$ cat config.mk
export PLATFORM = asap7
export DESIGN_NAME = cc_branch_unit
export DESIGN_NICKNAME = d
export VERILOG_FILES = /design/src/rtl/cc_branch_unit_pkg.sv /design/src/rtl/cc_branch_unit_cond_eval.sv /design/src/rtl/cc_branch_unit.sv
export SDC_FILE = /design/constraint.sdc
export NUM_CORES = 1
export LEC_CHECK = 0
export ABC_AREA = 1
export BUFFER_PORTS_ARGS = -buffer_cell BUFx2_ASAP7_75t_R
export CORE_MARGIN = 2
export CORE_UTILIZATION = 53
export CORNER = TC
export CTS_CLUSTER_DIAMETER = 30
export DETAILED_ROUTE_END_ITERATION = 8
export PLACE_DENSITY_LB_ADDON = 0.05
export SYNTH_ARGS = -nofsm -noshare
export SYNTH_HDL_FRONTEND = slang
export SYNTH_SLANG_ARGS = --single-unit
$ cat constraint.sdc
# times in ps, capacitances in fF
create_clock -name clk -period 351 [get_ports clk]
set_input_delay 35.1 -clock clk [delete_from_list [all_inputs] [get_ports clk]]
set_output_delay 35.1 -clock clk [all_outputs]
set_load 0.5 [all_outputs]
$ cat src/rtl/cc_branch_unit_pkg.sv
`default_nettype none
// ============================================================================
//  Module   : cc_branch_unit_pkg
//  Brief    : Shared constants for the condition-code branch unit: condition
//             select encoding, CCR bit positions and FSM state encoding.
//  Revision : 1.0  initial release
// ============================================================================
package cc_branch_unit_pkg;

  // Condition select encoding
  localparam logic [3:0] COND_T  = 4'd0;
  localparam logic [3:0] COND_F  = 4'd1;
  localparam logic [3:0] COND_HI = 4'd2;
  localparam logic [3:0] COND_LS = 4'd3;
  localparam logic [3:0] COND_CC = 4'd4;
  localparam logic [3:0] COND_CS = 4'd5;
  localparam logic [3:0] COND_NE = 4'd6;
  localparam logic [3:0] COND_EQ = 4'd7;
  localparam logic [3:0] COND_VC = 4'd8;
  localparam logic [3:0] COND_VS = 4'd9;
  localparam logic [3:0] COND_PL = 4'd10;
  localparam logic [3:0] COND_MI = 4'd11;
  localparam logic [3:0] COND_GE = 4'd12;
  localparam logic [3:0] COND_LT = 4'd13;
  localparam logic [3:0] COND_GT = 4'd14;
  localparam logic [3:0] COND_LE = 4'd15;

  // Bit positions of the flags inside the CCR
  localparam int CCR_N = 3;
  localparam int CCR_Z = 2;
  localparam int CCR_V = 1;
  localparam int CCR_C = 0;

  // Request sequencing states
  typedef enum logic [1:0] {
    ST_IDLE = 2'd0,
    ST_EVAL = 2'd1,
    ST_RESP = 2'd2
  } state_t;

endpackage
`default_nettype wire

$ cat src/rtl/cc_branch_unit_cond_eval.sv
`default_nettype none
// ============================================================================
//  Module   : cc_cond_eval
//  Brief    : Combinational branch-condition evaluator, (NZVC, cond) -> true.
//  Revision : 1.0  initial release
// ============================================================================
module cc_cond_eval
  import cc_branch_unit_pkg::*;
(
  input  logic [3:0] i_nzvc,
  input  logic [3:0] i_cond,
  output logic       o_cond_true
);

  logic w_n, w_z, w_v, w_c;

  assign w_n = i_nzvc[CCR_N];
  assign w_z = i_nzvc[CCR_Z];
  assign w_v = i_nzvc[CCR_V];
  assign w_c = i_nzvc[CCR_C];

  // Decode the selected condition from the four flags
  always_comb begin
    o_cond_true = 1'b0;
    case (i_cond)
      COND_T:  o_cond_true = 1'b1;
      COND_F:  o_cond_true = 1'b0;
      COND_HI: o_cond_true = ~w_c & ~w_z;
      COND_LS: o_cond_true = w_c | w_z;
      COND_CC: o_cond_true = ~w_c;
      COND_CS: o_cond_true = w_c;
      COND_NE: o_cond_true = ~w_z;
      COND_EQ: o_cond_true = w_z;
      COND_VC: o_cond_true = ~w_v;
      COND_VS: o_cond_true = w_v;
      COND_PL: o_cond_true = ~w_n;
      COND_MI: o_cond_true = w_n;
      COND_GE: o_cond_true = w_n ~^ w_v;
      COND_LT: o_cond_true = w_n ^ w_v;
      COND_GT: o_cond_true = ~w_z & (w_n ~^ w_v);
      COND_LE: o_cond_true = w_z | (w_n ^ w_v);
      default: o_cond_true = 1'b0;
    endcase
  end

endmodule
`default_nettype wire

$ cat src/rtl/cc_branch_unit.sv
`default_nettype none
// ============================================================================
//  Module   : cc_branch_unit
//  Brief    : Condition-code register plus Bcc / DBcc evaluator with
//             valid/ready handshakes on request and response.
//  Revision : 1.0  initial release
// ============================================================================
module cc_branch_unit
  import cc_branch_unit_pkg::*;
#(
  parameter int NBITS = 8
) (
  input  logic             clk,
  input  logic             rst_n,
  input  logic             flag_we,
  input  logic [3:0]       flag_nzvc,
  input  logic             req_valid,
  output logic             req_ready,
  input  logic [3:0]       req_cond,
  input  logic             req_dbcc,
  input  logic [NBITS-1:0] req_count,
  output logic             resp_valid,
  input  logic             resp_ready,
  output logic             resp_taken,
  output logic [NBITS-1:0] resp_count,
  output logic [3:0]       ccr_nzvc
);

  localparam logic [NBITS-1:0] C_ONE = {{(NBITS-1){1'b0}}, 1'b1};

  state_t           r_state;
  state_t           w_next_state;
  logic [3:0]       r_ccr;
  logic [3:0]       r_cond;
  logic             r_dbcc;
  logic [NBITS-1:0] r_count;
  logic             r_taken;
  logic [NBITS-1:0] r_resp_count;
  logic             w_cond_true;
  logic [NBITS-1:0] w_count_dec;

  cc_cond_eval u_cond_eval (
    .i_nzvc      (r_ccr),
    .i_cond      (r_cond),
    .o_cond_true (w_cond_true)
  );

  assign w_count_dec = r_count - C_ONE;

  // CCR follows the ALU flag strobe regardless of request sequencing
  always_ff @(posedge clk or negedge rst_n) begin
    if (!rst_n) begin
      r_ccr <= 4'b0000;
    end else if (flag_we) begin
      r_ccr <= flag_nzvc;
    end
  end

  // State register
  always_ff @(posedge clk or negedge rst_n) begin
    if (!rst_n) begin
      r_state <= ST_IDLE;
    end else begin
      r_state <= w_next_state;
    end
  end

  // Next-state and handshake outputs; a new request is only taken in IDLE
  always_comb begin
    w_next_state = r_state;
    req_ready    = 1'b0;
    resp_valid   = 1'b0;
    case (r_state)
      ST_IDLE: begin
        req_ready = 1'b1;
        if (req_valid) begin
          w_next_state = ST_EVAL;
        end
      end
      ST_EVAL: begin
        w_next_state = ST_RESP;
      end
      ST_RESP: begin
        resp_valid = 1'b1;
        if (resp_ready) begin
          w_next_state = ST_IDLE;
        end
      end
      default: begin
        w_next_state = ST_IDLE;
      end
    endcase
  end

  // Capture the request fields on the accept edge
  always_ff @(posedge clk or negedge rst_n) begin
    if (!rst_n) begin
      r_cond  <= 4'b0000;
      r_dbcc  <= 1'b0;
      r_count <= '0;
    end else if (r_state == ST_IDLE && req_valid) begin
      r_cond  <= req_cond;
      r_dbcc  <= req_dbcc;
      r_count <= req_count;
    end
  end

  // Evaluate against the CCR as it stands during EVAL; hold until next EVAL.
  // DBcc decrements only when the condition is false and stops the loop when
  // the counter wraps from zero to all-ones.
  always_ff @(posedge clk or negedge rst_n) begin
    if (!rst_n) begin
      r_taken      <= 1'b0;
      r_resp_count <= '0;
    end else if (r_state == ST_EVAL) begin
      if (!r_dbcc) begin
        r_taken      <= w_cond_true;
        r_resp_count <= r_count;
      end else if (w_cond_true) begin
        r_taken      <= 1'b0;
        r_resp_count <= r_count;
      end else begin
        r_taken      <= ~(&w_count_dec);
        r_resp_count <= w_count_dec;
      end
    end
  end

  assign resp_taken = r_taken;
  assign resp_count = r_resp_count;
  assign ccr_nzvc   = r_ccr;

endmodule
`default_nettype wire

$ cat asap7_excerpts/config.mk
# Some lines of asap7/config.mk
# A value set with ?= is a default, which the design's own settings replace.
export DONT_USE_CELLS          = *x1p*_ASAP7* *xp*_ASAP7*
export DONT_USE_CELLS          += SDF* ICG*
export IO_PLACER_H             ?= M4
export IO_PLACER_V             ?= M5
export MIN_ROUTING_LAYER       ?= M2
export MIN_CLK_ROUTING_LAYER   ?= M4
export MAX_ROUTING_LAYER       ?= M7
$ cat asap7_excerpts/tech.lef
# Some lines of asap7/lef/asap7_tech_1x_201209.lef
LAYER M1
  TYPE ROUTING ;
  DIRECTION VERTICAL ;
  PITCH 0.036 ;
  WIDTH 0.018 ;
END M1
LAYER M2
  TYPE ROUTING ;
  DIRECTION HORIZONTAL ;
  WIDTH 0.018 ;
  PITCH 0.045 0.036 ;
END M2
LAYER M3
  TYPE ROUTING ;
  DIRECTION VERTICAL ;
  PITCH 0.036 ;
  WIDTH 0.018 ;
END M3
LAYER M4
  TYPE ROUTING ;
  DIRECTION HORIZONTAL ;
  PITCH 0.048 ;
  WIDTH 0.024 ;
END M4
LAYER M5
  TYPE ROUTING ;
  DIRECTION VERTICAL ;
  PITCH 0.048 ;
  WIDTH 0.024 ;
END M5
LAYER M6
  TYPE ROUTING ;
  DIRECTION HORIZONTAL ;
  PITCH 0.064 ;
  WIDTH 0.032 ;
END M6
LAYER M7
  TYPE ROUTING ;
  DIRECTION VERTICAL ;
  PITCH 0.064 ;
  WIDTH 0.032 ;
  TYPE ROUTING ;
  DIRECTION VERTICAL ;
END M7
# Some lines of asap7/lef/asap7sc7p5t_28_R_1x_220121a.lef
SITE asap7sc7p5t
  CLASS CORE ;
  SIZE 0.054 BY 0.270 ;
END asap7sc7p5t
$ cat asap7_excerpts/setRC.tcl
# Some lines of asap7/setRC.tcl
# Resistance in kohm and capacitance in fF, per um of wire. Final timing uses extracted values instead.
set_layer_rc -layer M2 -resistance 4.62311E-02 -capacitance 1.84542E-01
set_layer_rc -layer M3 -resistance 3.63251E-02 -capacitance 1.53955E-01
set_layer_rc -layer M4 -resistance 2.03083E-02 -capacitance 1.89434E-01
set_layer_rc -layer M5 -resistance 1.93005E-02 -capacitance 1.71593E-01
set_layer_rc -layer M6 -resistance 1.18619E-02 -capacitance 1.76146E-01
set_layer_rc -layer M7 -resistance 1.25311E-02 -capacitance 1.47030E-01
set_wire_rc -signal -resistance 3.23151E-02 -capacitance 1.73323E-01
set_wire_rc -clock -resistance 5.13971E-02 -capacitance 1.44549E-01
$ cat asap7_excerpts/cells.lib
/* Parts of the Liberty data used for synthesis and timing (excerpt, values as in the source).
   Cells: for some kinds of gate, the type with the most instances after synthesis of the first run.
   Some cells of the worst setup path after synthesis of the first run are included. Delay tables
   are given for some arcs of that path, cut to the rows and columns near its slews and loads. The
   other tables are samples, cut to their first index points. All files have the units and
   conditions of the first. Everything else is left out. */
/* asap7/lib/NLDM/asap7sc7p5t_AO_RVT_TT_nldm_211120.lib.gz */
library (asap7sc7p5t_AO_RVT_TT_nldm_211120) {
  delay_model : table_lookup;
  capacitive_load_unit (1,ff);
  leakage_power_unit : "1pW";
  time_unit : "1ps";
  voltage_unit : "1V";
  input_threshold_pct_fall : 50;
  input_threshold_pct_rise : 50;
  nom_temperature : 25;
  nom_voltage : 0.7;
  output_threshold_pct_fall : 50;
  output_threshold_pct_rise : 50;
  slew_lower_threshold_pct_fall : 10;
  slew_lower_threshold_pct_rise : 10;
  slew_upper_threshold_pct_fall : 90;
  slew_upper_threshold_pct_rise : 90;
  operating_conditions (PVT_0P7V_25C) {
    process : 1;
    temperature : 25;
    voltage : 0.7;
  }
  cell (AOI21x1_ASAP7_75t_R) {
    area : 0.11664;
    leakage_power () {
      value : 126.959;
    }
    pin (Y) {
      direction : output;
      function : "(!A1 * !B) + (!A2 * !B)";
    }
    pin (A1) {
      direction : input;
      capacitance : 1.11252;
      rise_capacitance : 1.09883;
      fall_capacitance : 1.11252;
    }
    pin (A2) {
      direction : input;
      capacitance : 0.963289;
      rise_capacitance : 0.963289;
      fall_capacitance : 0.962465;
    }
    pin (B) {
      direction : input;
      capacitance : 1.13437;
      rise_capacitance : 1.13437;
      fall_capacitance : 1.1324;
    }
  }
}
/* asap7/lib/NLDM/asap7sc7p5t_INVBUF_RVT_TT_nldm_220122.lib.gz */
library (asap7sc7p5t_INVBUF_RVT_TT_nldm_211120) {
  lu_table_template (delay_template_7x7_x1) {
    variable_1 : input_net_transition;
    variable_2 : total_output_net_capacitance;
  }
  cell (INVx1_ASAP7_75t_R) {
    area : 0.04374;
    leakage_power () {
      value : 51.1588;
    }
    pin (Y) {
      direction : output;
      function : "!A";
    }
    pin (A) {
      direction : input;
      capacitance : 0.619928;
      rise_capacitance : 0.619928;
      fall_capacitance : 0.619647;
    }
  }
  cell (INVx2_ASAP7_75t_R) {
    area : 0.05832;
    pin (Y) {
      direction : output;
      function : "!A";
      timing () {
        related_pin : "A";
        timing_sense : negative_unate;
        timing_type : combinational;
        cell_rise (delay_template_7x7_x1) {
          index_1 ("20, 40, 80");
          index_2 ("1.44, 2.88");
          values ( \
            "11.0707, 14.8192", \
            "14.8689, 20.0835", \
            "20.0249, 27.2426" \
          );
        }
      }
    }
    pin (A) {
      direction : input;
      capacitance : 1.19281;
      rise_capacitance : 1.19281;
      fall_capacitance : 1.19161;
    }
  }
}
/* asap7/lib/NLDM/asap7sc7p5t_OA_RVT_TT_nldm_211120.lib.gz */
library (asap7sc7p5t_OA_RVT_TT_nldm_211120) {
  lu_table_template (delay_template_7x7_x1) {
    variable_1 : input_net_transition;
    variable_2 : total_output_net_capacitance;
  }
  cell (OAI21x1_ASAP7_75t_R) {
    area : 0.11664;
    leakage_power () {
      value : 140.085;
    }
    pin (Y) {
      direction : output;
      function : "(!A1 * !A2) + (!B)";
      timing () {
        related_pin : "A2";
        timing_sense : negative_unate;
        timing_type : combinational;
        cell_fall (delay_template_7x7_x1) {
          index_1 ("20, 40");
          index_2 ("0.72, 1.44");
          values ( \
            "11.1191, 13.4981", \
            "14.0621, 16.9359" \
          );
        }
      }
    }
    pin (A1) {
      direction : input;
      capacitance : 1.1124;
      rise_capacitance : 1.1124;
      fall_capacitance : 1.09705;
    }
    pin (A2) {
      direction : input;
      capacitance : 0.952497;
      rise_capacitance : 0.952497;
      fall_capacitance : 0.952422;
    }
    pin (B) {
      direction : input;
      capacitance : 1.25069;
      rise_capacitance : 1.24855;
      fall_capacitance : 1.25069;
    }
  }
}
/* asap7/lib/NLDM/asap7sc7p5t_SEQ_RVT_TT_nldm_220123.lib */
library (asap7sc7p5t_SEQ_RVT_TT_nldm_220123) {
  lu_table_template (delay_template_7x7) {
    variable_1 : input_net_transition;
    variable_2 : total_output_net_capacitance;
  }
  power_lut_template (passive_power_template_7x1) {
    variable_1 : input_transition_time;
  }
  cell (DFFASRHQNx1_ASAP7_75t_R) {
    area : 0.37908;
    leakage_power () {
      value : 288.555;
    }
    pin (QN) {
      direction : output;
      function : "IQN";
      timing () {
        related_pin : "CLK";
        timing_sense : non_unate;
        timing_type : rising_edge;
        cell_fall (delay_template_7x7) {
          index_1 ("5, 10");
          index_2 ("1.44, 2.88, 5.76, 11.52");
          values ( \
            "58.133, 67.2161, 80.6453, 102.26", \
            "59.8579, 68.9454, 82.3745, 103.994" \
          );
        }
      }
    }
    pin (CLK) {
      direction : input;
      capacitance : 0.462899;
      rise_capacitance : 0.462899;
      fall_capacitance : 0.461096;
      internal_power () {
        when : "(!D * !RESETN * !SETN * !QN)";
        rise_power (passive_power_template_7x1) {
          index_1 ("5, 10");
          values ( \
            "0.267014, 0.264108" \
          );
        }
      }
    }
    pin (D) {
      direction : input;
      capacitance : 0.561679;
      rise_capacitance : 0.561679;
      fall_capacitance : 0.558755;
    }
    pin (RESETN) {
      direction : input;
      capacitance : 0.73979;
      rise_capacitance : 0.73979;
      fall_capacitance : 0.737324;
    }
    pin (SETN) {
      direction : input;
      capacitance : 1.07945;
      rise_capacitance : 1.07724;
      fall_capacitance : 1.07945;
    }
    ff (IQN,IQNN) {
      clear : "!SETN";
      clocked_on : "CLK";
      next_state : "!D";
      preset : "!RESETN";
    }
  }
}
/* asap7/lib/NLDM/asap7sc7p5t_SIMPLE_RVT_TT_nldm_211120.lib.gz */
library (asap7sc7p5t_SIMPLE_RVT_TT_nldm_211120) {
  lu_table_template (delay_template_7x7_x1) {
    variable_1 : input_net_transition;
    variable_2 : total_output_net_capacitance;
  }
  power_lut_template (power_template_7x7_x1) {
    variable_1 : input_transition_time;
    variable_2 : total_output_net_capacitance;
  }
  cell (NAND3x1_ASAP7_75t_R) {
    area : 0.16038;
    pin (Y) {
      direction : output;
      function : "(!A) + (!B) + (!C)";
      timing () {
        related_pin : "B";
        timing_sense : negative_unate;
        timing_type : combinational;
        cell_fall (delay_template_7x7_x1) {
          index_1 ("5, 10, 20, 40");
          index_2 ("0.72, 1.44, 2.88");
          values ( \
            "8.4492, 10.4928, 14.5362", \
            "9.80145, 11.8788, 15.9374", \
            "11.6902, 14.0938, 18.4197", \
            "14.3025, 17.3081, 22.3745" \
          );
        }
      }
    }
    pin (A) {
      direction : input;
      capacitance : 1.29358;
      rise_capacitance : 1.29249;
      fall_capacitance : 1.29358;
    }
    pin (B) {
      direction : input;
      capacitance : 1.26033;
      rise_capacitance : 1.26033;
      fall_capacitance : 1.20717;
    }
    pin (C) {
      direction : input;
      capacitance : 1.208;
      rise_capacitance : 1.208;
      fall_capacitance : 1.14982;
    }
  }
  cell (NOR2x1_ASAP7_75t_R) {
    area : 0.08748;
    leakage_power () {
      value : 82.0628;
    }
    pin (Y) {
      direction : output;
      function : "(!A * !B)";
      internal_power () {
        related_pin : "B";
        rise_power (power_template_7x7_x1) {
          index_1 ("5, 10");
          index_2 ("0.72, 1.44, 2.88");
          values ( \
            "0.228081, 0.232551, 0.235763", \
            "0.22085, 0.227728, 0.229636" \
          );
        }
      }
    }
    pin (A) {
      direction : input;
      capacitance : 1.00136;
      rise_capacitance : 0.963743;
      fall_capacitance : 1.00136;
    }
    pin (B) {
      direction : input;
      capacitance : 1.01718;
      rise_capacitance : 1.01718;
      fall_capacitance : 1.01471;
    }
  }
}
; ---- The excerpt's cells in the synthesized netlist of the first run
[synth_cell_usage]
columns = cell, count, total_area_um2
row1 = INVx1, 33, 1.443
row2 = NOR2x1, 32, 2.799
row3 = DFFASRHQNx1, 28, 10.614
row4 = AOI21x1, 21, 2.449
row5 = OAI21x1, 15, 1.750
row6 = INVx2, 6, 0.350
row7 = NAND3x1, 1, 0.160
row8 = types not in the excerpt (10), 44, 4.053
row9 = all cells, 180, 23.620

; ---- Slew, load and delay along the worst setup path after synthesis of the first run
; Ideal clock, no wire load.
[synth_path_start]
kind = register to register
launch_clk_at_ps = 0.0
[synth_arcs]
columns = cell, arc, edges, input_slew_ps, load_cap_fF, cell_delay_ps
row1 = DFFASRHQNx1, CLK -> QN, rise -> fall, 0.0, 4.83, 74.6
row2 = INVx1, A -> Y, fall -> rise, 50.5, 1.90, 25.3
row3 = OAI21x1, A2 -> Y, rise -> fall, 29.4, 0.99, 13.5
row4 = NAND2x1, B -> Y, fall -> rise, 20.1, 0.99, 14.6
row5 = NAND2x1, A -> Y, rise -> fall, 16.5, 3.52, 18.6
row6 = INVx2, A -> Y, fall -> rise, 26.2, 2.36, 14.9
row7 = NAND3x1, B -> Y, rise -> fall, 16.9, 1.55, 13.7
row8 = AOI21x1, A2 -> Y, fall -> rise, 17.0, 8.94, 45.5
row9 = OAI21x1, B -> Y, rise -> fall, 84.9, 1.11, 23.6
row10 = AOI21x1, A1 -> Y, fall -> rise, 26.8, 0.56, 13.4
[synth_path_end]
t_arrival_ps = 257.8
required_ps = 326.9
setup_slack_ps = 69.1

==> results of run 1 <==
## logic make-up after synthesis
group / Yosys count / share of synthesized area, %
AO/OA/AOI/OAI: 55 / 24.8
AND/OR/NAND/NOR: 51 / 20.3
buffers and inverters: 45 / 9.75
flip-flops: 28 / 44.9
other: 1 / 0.185
## per-stage QoR
step / std cells / area, um2
floorplan: 207 / 24.8
global placement: 288 / 28.6
detailed placement: 288 / 28.6
CTS: 311 / 30.3
global route: 311 / 30.3
finish: 311 / 30.3
## state kept, by name, indices dropped and copies added, names as in the netlist
| name | cells |
|---|---|
| r_state | 2 |
| resp_taken | 1 |
| resp_count | 8 |
| r_count | 8 |
| r_dbcc | 1 |
| ccr_nzvc | 4 |
| r_cond | 4 |
## layout make-up
class | instances | area (um2) | area share, %
tie cells | 28 | 1.22 | 4.05
inverters | 39 | 1.79 | 5.93
flip-flops and latches | 28 | 10.6 | 35.1
multi-input cells | 106 | 10.7 | 35.2
repair buffers | 58 | 4.27 | 14.1
well taps | 48 | 1.40 | 4.63
clock inverters | 1 | 0.0729 | 0.241
clock buffers | 3 | 0.219 | 0.723
## final timing paths
path / from / to
worst min-delay path: flag_we / ccr_nzvc[1]$_DFFE_PN0P_
worst max register to register: r_cond[1]$_DFFE_PN0P_ / resp_taken$_DFFE_PN0P_
min in group asynchronous: rst_n / resp_count[6]$_DFFE_PN0P_
worst min register to register: resp_taken$_DFFE_PN0P_ / resp_taken$_DFFE_PN0P_
max in group asynchronous: rst_n / r_cond[2]$_DFFE_PN0P_
worst max-delay path: r_cond[1]$_DFFE_PN0P_ / resp_taken$_DFFE_PN0P_
## routing by layer
metal	track usage [%]	vias up	routed length [um]
M4	2.51	22	45
M1	-	694	-
M5	2.14	0	25
M2	9.15	894	139
M3	9.88	76	215
M6	0	0	0
M7	0	-	0
## power groups by stage
stage	logic, mW	registers, mW	clock network (mW)
2_1_floorplan	0.233	0.188	0
3_3_place_gp	0.271	0.194	0
3_5_place_dp	0.276	0.195	0
4_1_cts	0.280	0.191	0.0399
5_1_grt	0.294	0.194	0.0417
6_report	0.277	0.191	0.0386
## repair_timing
action | in CTS | in global routing
endpoints found under the hold margin | 46 | 0
hold buffers | 19 | 0
endpoints found under the setup margin | 0 | 0
## synth_stat cells, types with 2 or more instances
| library cell | number | share of area [%] |
|---|---|---|
| AOI21x1 | 21 | 10 |
| NOR3x1 | 2 | 1.4 |
| INVx2 | 6 | 1.5 |
| OAI21x1 | 15 | 7.4 |
| INVx1 | 33 | 6.1 |
| NOR2x1 | 32 | 12 |
| AO21x1 | 19 | 7.0 |
| DFFASRHQNx1 | 28 | 45 |
| BUFx2 | 5 | 1.5 |
| AND3x1 | 5 | 1.9 |
| AND2x2 | 3 | 1.1 |
| NAND2x1 | 6 | 2.2 |
==> impl_metrics.ini, run 1 <==
[status]
status = complete, no violations

[power_and_ir_drop]
p_int_mw = 0.274
finalPower_mw = 0.506
seq_power_share_pct = 37.7
switchingPower_mw = 0.232
combPwrFrac_pct = 54.7
swShare_pct = 45.9
power_leakage_nw = 17.9
p_clk_share_pct = 7.6
ir_worst_vdd_uv = 3220
power_density_nw_per_um2 = 16700

[logic_synthesis]
yosys_warnings = 1
async_reset_ff_share_pct = 100
synth_seq_area_share_pct = 44.9
synth_flop_cell = DFFASRHQNx1
synthCells = 180
ys_types = 17
syn-cell-area_um2 = 23.6
syn_avg_cell_area_um2 = 0.131
ys_ff_latch = 28

[worst_hold_path]
whs_path_depth = 2
min_path_type = input port to register

[timing]
setup_viol = 0
rsz0062_at_grt = false
worstMarginPinSlew_ps = 121
finClkSkew_ps = 5.33
drv_slew = 0
slew_headroom_pct = 62.3
post-route-min-period_ps = 311
achievable-frequency_mhz = 3210
hold_ws_ps = 6.43
hold_viol = 0
finalCritPeriodShare_pct = 88.7
finalSetupTns_ps = 0
worst_slack_ps = 39.8

[clock_tree]
numCtsBuffers = 3
cts_sinks = 28
postCtsSetupBuffers = 0
cts_htree_levels = 1
clk_path_buf_depth = 2
cts_resized = 0
root_buffer = BUFx2
clk_latency_ps = 53
cts_tree = done
clk_pin_slew_ps = 48

[global_routing]
grt_pass1_vias = 1650
grt_max_degree = 29
grt_use_total_pct = 4.85
grt_pass1_wl_um = 730
overflow = 0

[route]
routed_wl_um = 426
drt_first_pass_iters = 2
avgViaCountPerCell = 5.42
drcViolationCount = 0
vias = 1686
antenna_left = 0
drt_iter0_drc = 34
post_drt_wl_per_cell_um = 1.37

[critical_path]
rr_worst_depth = 9
slowest_stage = DFFASRHQNx1
path_class = register to register
required_ps = 386
ff2ff_setup_slack_ps = 40
path_buf_inv = 2
critical-path-top-delay-family = compound AO/OA/AOI/OAI gates
critPathMostFrequentCell = AOI21x1
cp_max_fo = 9
worstPathCellList = INVx2, AOI21x1, NAND2x1, NAND2x1, INVx2, NAND3x1, AOI21x1, OAI21x1, AOI21x1
end_kind = register
critical_path.max_stage_delay_ps = 99
crit_cells = 9
cp-start-kind = register
cp.arrival_ps = 346

[placement]
place_congestion = 0.507
hpwl_um = 348
io_buffers = 36
dp_slack_ps = 47.2

[floorplan]
initial_core_util_pct = 55.3
num_io_pins = 37
rows = 24
coreArea_um2 = 42.7
die-area_um2 = 114
die_w_um = 10.7
die_h_um = 10.7

[layout]
syn_to_final_growth_pct = 28.1
mostFrequentLayoutCells = BUFx2, INVx1, NOR2x1, DFFASRHQNx1, TIEHIx1
final_common_cell = BUFx2
nets = 286
drive_above_1_share_pct = 27.8
final_util_pct = 70.9
fillers = 246
diodes = 0

[job]
drv_cap = 0
Note: power is estimated with default switching activity, not from simulation.
==> run 2: changes to the inputs <==
--- a/config.mk
+++ b/config.mk
@@ -8,7 +8,7 @@
 export ABC_AREA = 1
 export BUFFER_PORTS_ARGS = -buffer_cell BUFx2_ASAP7_75t_R
 export CORE_MARGIN = 2
-export CORE_UTILIZATION = 53
+export CORE_UTILIZATION = 50
 export CORNER = TC
 export CTS_CLUSTER_DIAMETER = 30
 export DETAILED_ROUTE_END_ITERATION = 8
==> impl_metrics.ini, run 2 (same netlist as run 1, synthesis figures left out) <==
[timing]
finalCritPeriodShare_pct = 86.7
drv_slew = 0
worstMarginPinSlew_ps = 124
setup_viol = 0
finClkSkew_ps = 5.23
post-route-min-period_ps = 304
finalSetupTns_ps = 0
slew_headroom_pct = 61.4
hold_viol = 0
achievable-frequency_mhz = 3290
rsz0062_at_grt = false

[route]
post_drt_wl_per_cell_um = 1.32
vias = 1666
routed_wl_um = 408
antenna_left = 0
drt_first_pass_iters = 2
avgViaCountPerCell = 5.37
drt_iter0_drc = 14
drcViolationCount = 0

[floorplan]
coreArea_um2 = 44.1
die_w_um = 10.9
num_io_pins = 37
die-area_um2 = 118
rows = 24
initial_core_util_pct = 53.6
die_h_um = 10.9

[clock_tree]
clk_path_buf_depth = 2
clk_latency_ps = 52
postCtsSetupBuffers = 0
cts_sinks = 28
cts_htree_levels = 1
clk_pin_slew_ps = 47
cts_tree = done
root_buffer = BUFx2
numCtsBuffers = 3

[layout]
fillers = 273
ff_latch_area_um2 = 10.6
multi_input_area_um2 = 10.7
nets = 285
final_common_cell = BUFx2
diodes = 0
syn_to_final_growth_pct = 28.1
drive_above_1_share_pct = 27.5
stdcell_count = 310
mostFrequentLayoutCells = BUFx2, INVx1, NOR2x1, DFFASRHQNx1, TIEHIx1

[critical_path]
path_class = register to register
required_ps = 386
cp-start-kind = register
cp_max_fo = 9
cp.arrival_ps = 339
end_kind = register

[placement]
hpwl_um = 327
io_buffers = 36
place_congestion = 0.525
dp_cells = 287

[global_routing]
grt-busiest-layer = M2
grt_pass1_vias = 1614
grt_pass1_wl_um = 725
grt_use_total_pct = 4.47
overflow = 0
grt_use_m3_pct = 8.48
grt_use_m4_pct = 1.73
grtUsagem2_pct = 9.85
grt_max_degree = 29

[job]
drv_cap = 0

[power_and_ir_drop]
power_leakage_nw = 17.9
power_density_nw_per_um2 = 16800
ir_worst_vdd_uv = 3260

[worst_hold_path]
min_path_type = input port to register

[status]
status = complete, no violations
run 2: changes by cell type in the layout (fill, tap and decap cells not counted):
cell and change:
BUFx3 -1, INVx3 -1, BUFx8 +1
run 2: layer usage:
metal	wire length (um)	vias to the layer above
M1	-	692
M4	33	23
M7	0	-
M3	188	69
M5	21	0
M6	0	0
M2	164	882
run 2: power by group:
group / total (mW) / switching, mW / internal, mW
clock: 0.0463 / 0.0278 / 0.0185
combinational: 0.271 / 0.159 / 0.112
sequential: 0.193 / 0.0434 / 0.150
run 2: path summary, 6_finish.rpt:
path	endpoint	startpoint	slack, ps	cells past startpoint
min in group asynchronous	resp_count[2]$_DFFE_PN0P_	rst_n	9	2
hold / removal	ccr_nzvc[1]$_DFFE_PN0P_	flag_we	5	2
max in group asynchronous	ccr_nzvc[2]$_DFFE_PN0P_	rst_n	311	2
hold reg to reg	resp_count[5]$_DFFE_PN0P_	resp_count[5]$_DFFE_PN0P_	67	3
setup reg to reg	resp_count[2]$_DFFE_PN0P_	r_cond[1]$_DFFE_PN0P_	47	9
setup / recovery	resp_count[2]$_DFFE_PN0P_	r_cond[1]$_DFFE_PN0P_	47	9
run 2: metrics by stage:
stage / worst slack [ps] / hold WS [ps] / instance area (um2) / util, % / total power [mW]
after floorplan: 69.1 / 13.9 / 24.8 / - / 0.421
after global placement: 49.4 / 58.7 / 28.5 / 64.6 / 0.465
after detailed placement: 46.9 / 58.9 / 28.5 / 64.6 / 0.467
after CTS: 43.7 / 4.56 / 30.3 / 68.7 / 0.514
after global routing: 29.5 / 3.83 / 30.3 / 68.7 / 0.536
final: 46.6 / 5.42 / 30.3 / 68.7 / 0.510
run 2: final cells by class:
class / instances / area share (%)
timing repair buffer: 57 / 13.8
tie: 28 / 4.05
multi-input combinational: 106 / 35.2
clock buffer: 4 / 1.30
tap: 48 / 4.62
sequential: 28 / 35.1
inverter: 39 / 5.92
run 2: what timing repair did:
action	CTS	global route
hold buffers	19	0
gates resized for setup	0	0
endpoints found under the hold margin	46	0
run 2: critical path, cell delays in order (launching register included):
cell	delay (ps)
DFFASRHQNx1	98
INVx2	21
AOI21x1	13
NAND2x1	18
NAND2x1	20
INVx2	16
NAND3x1	14
AOI21x1	49
AOI21x1	21
AOI21x1	15
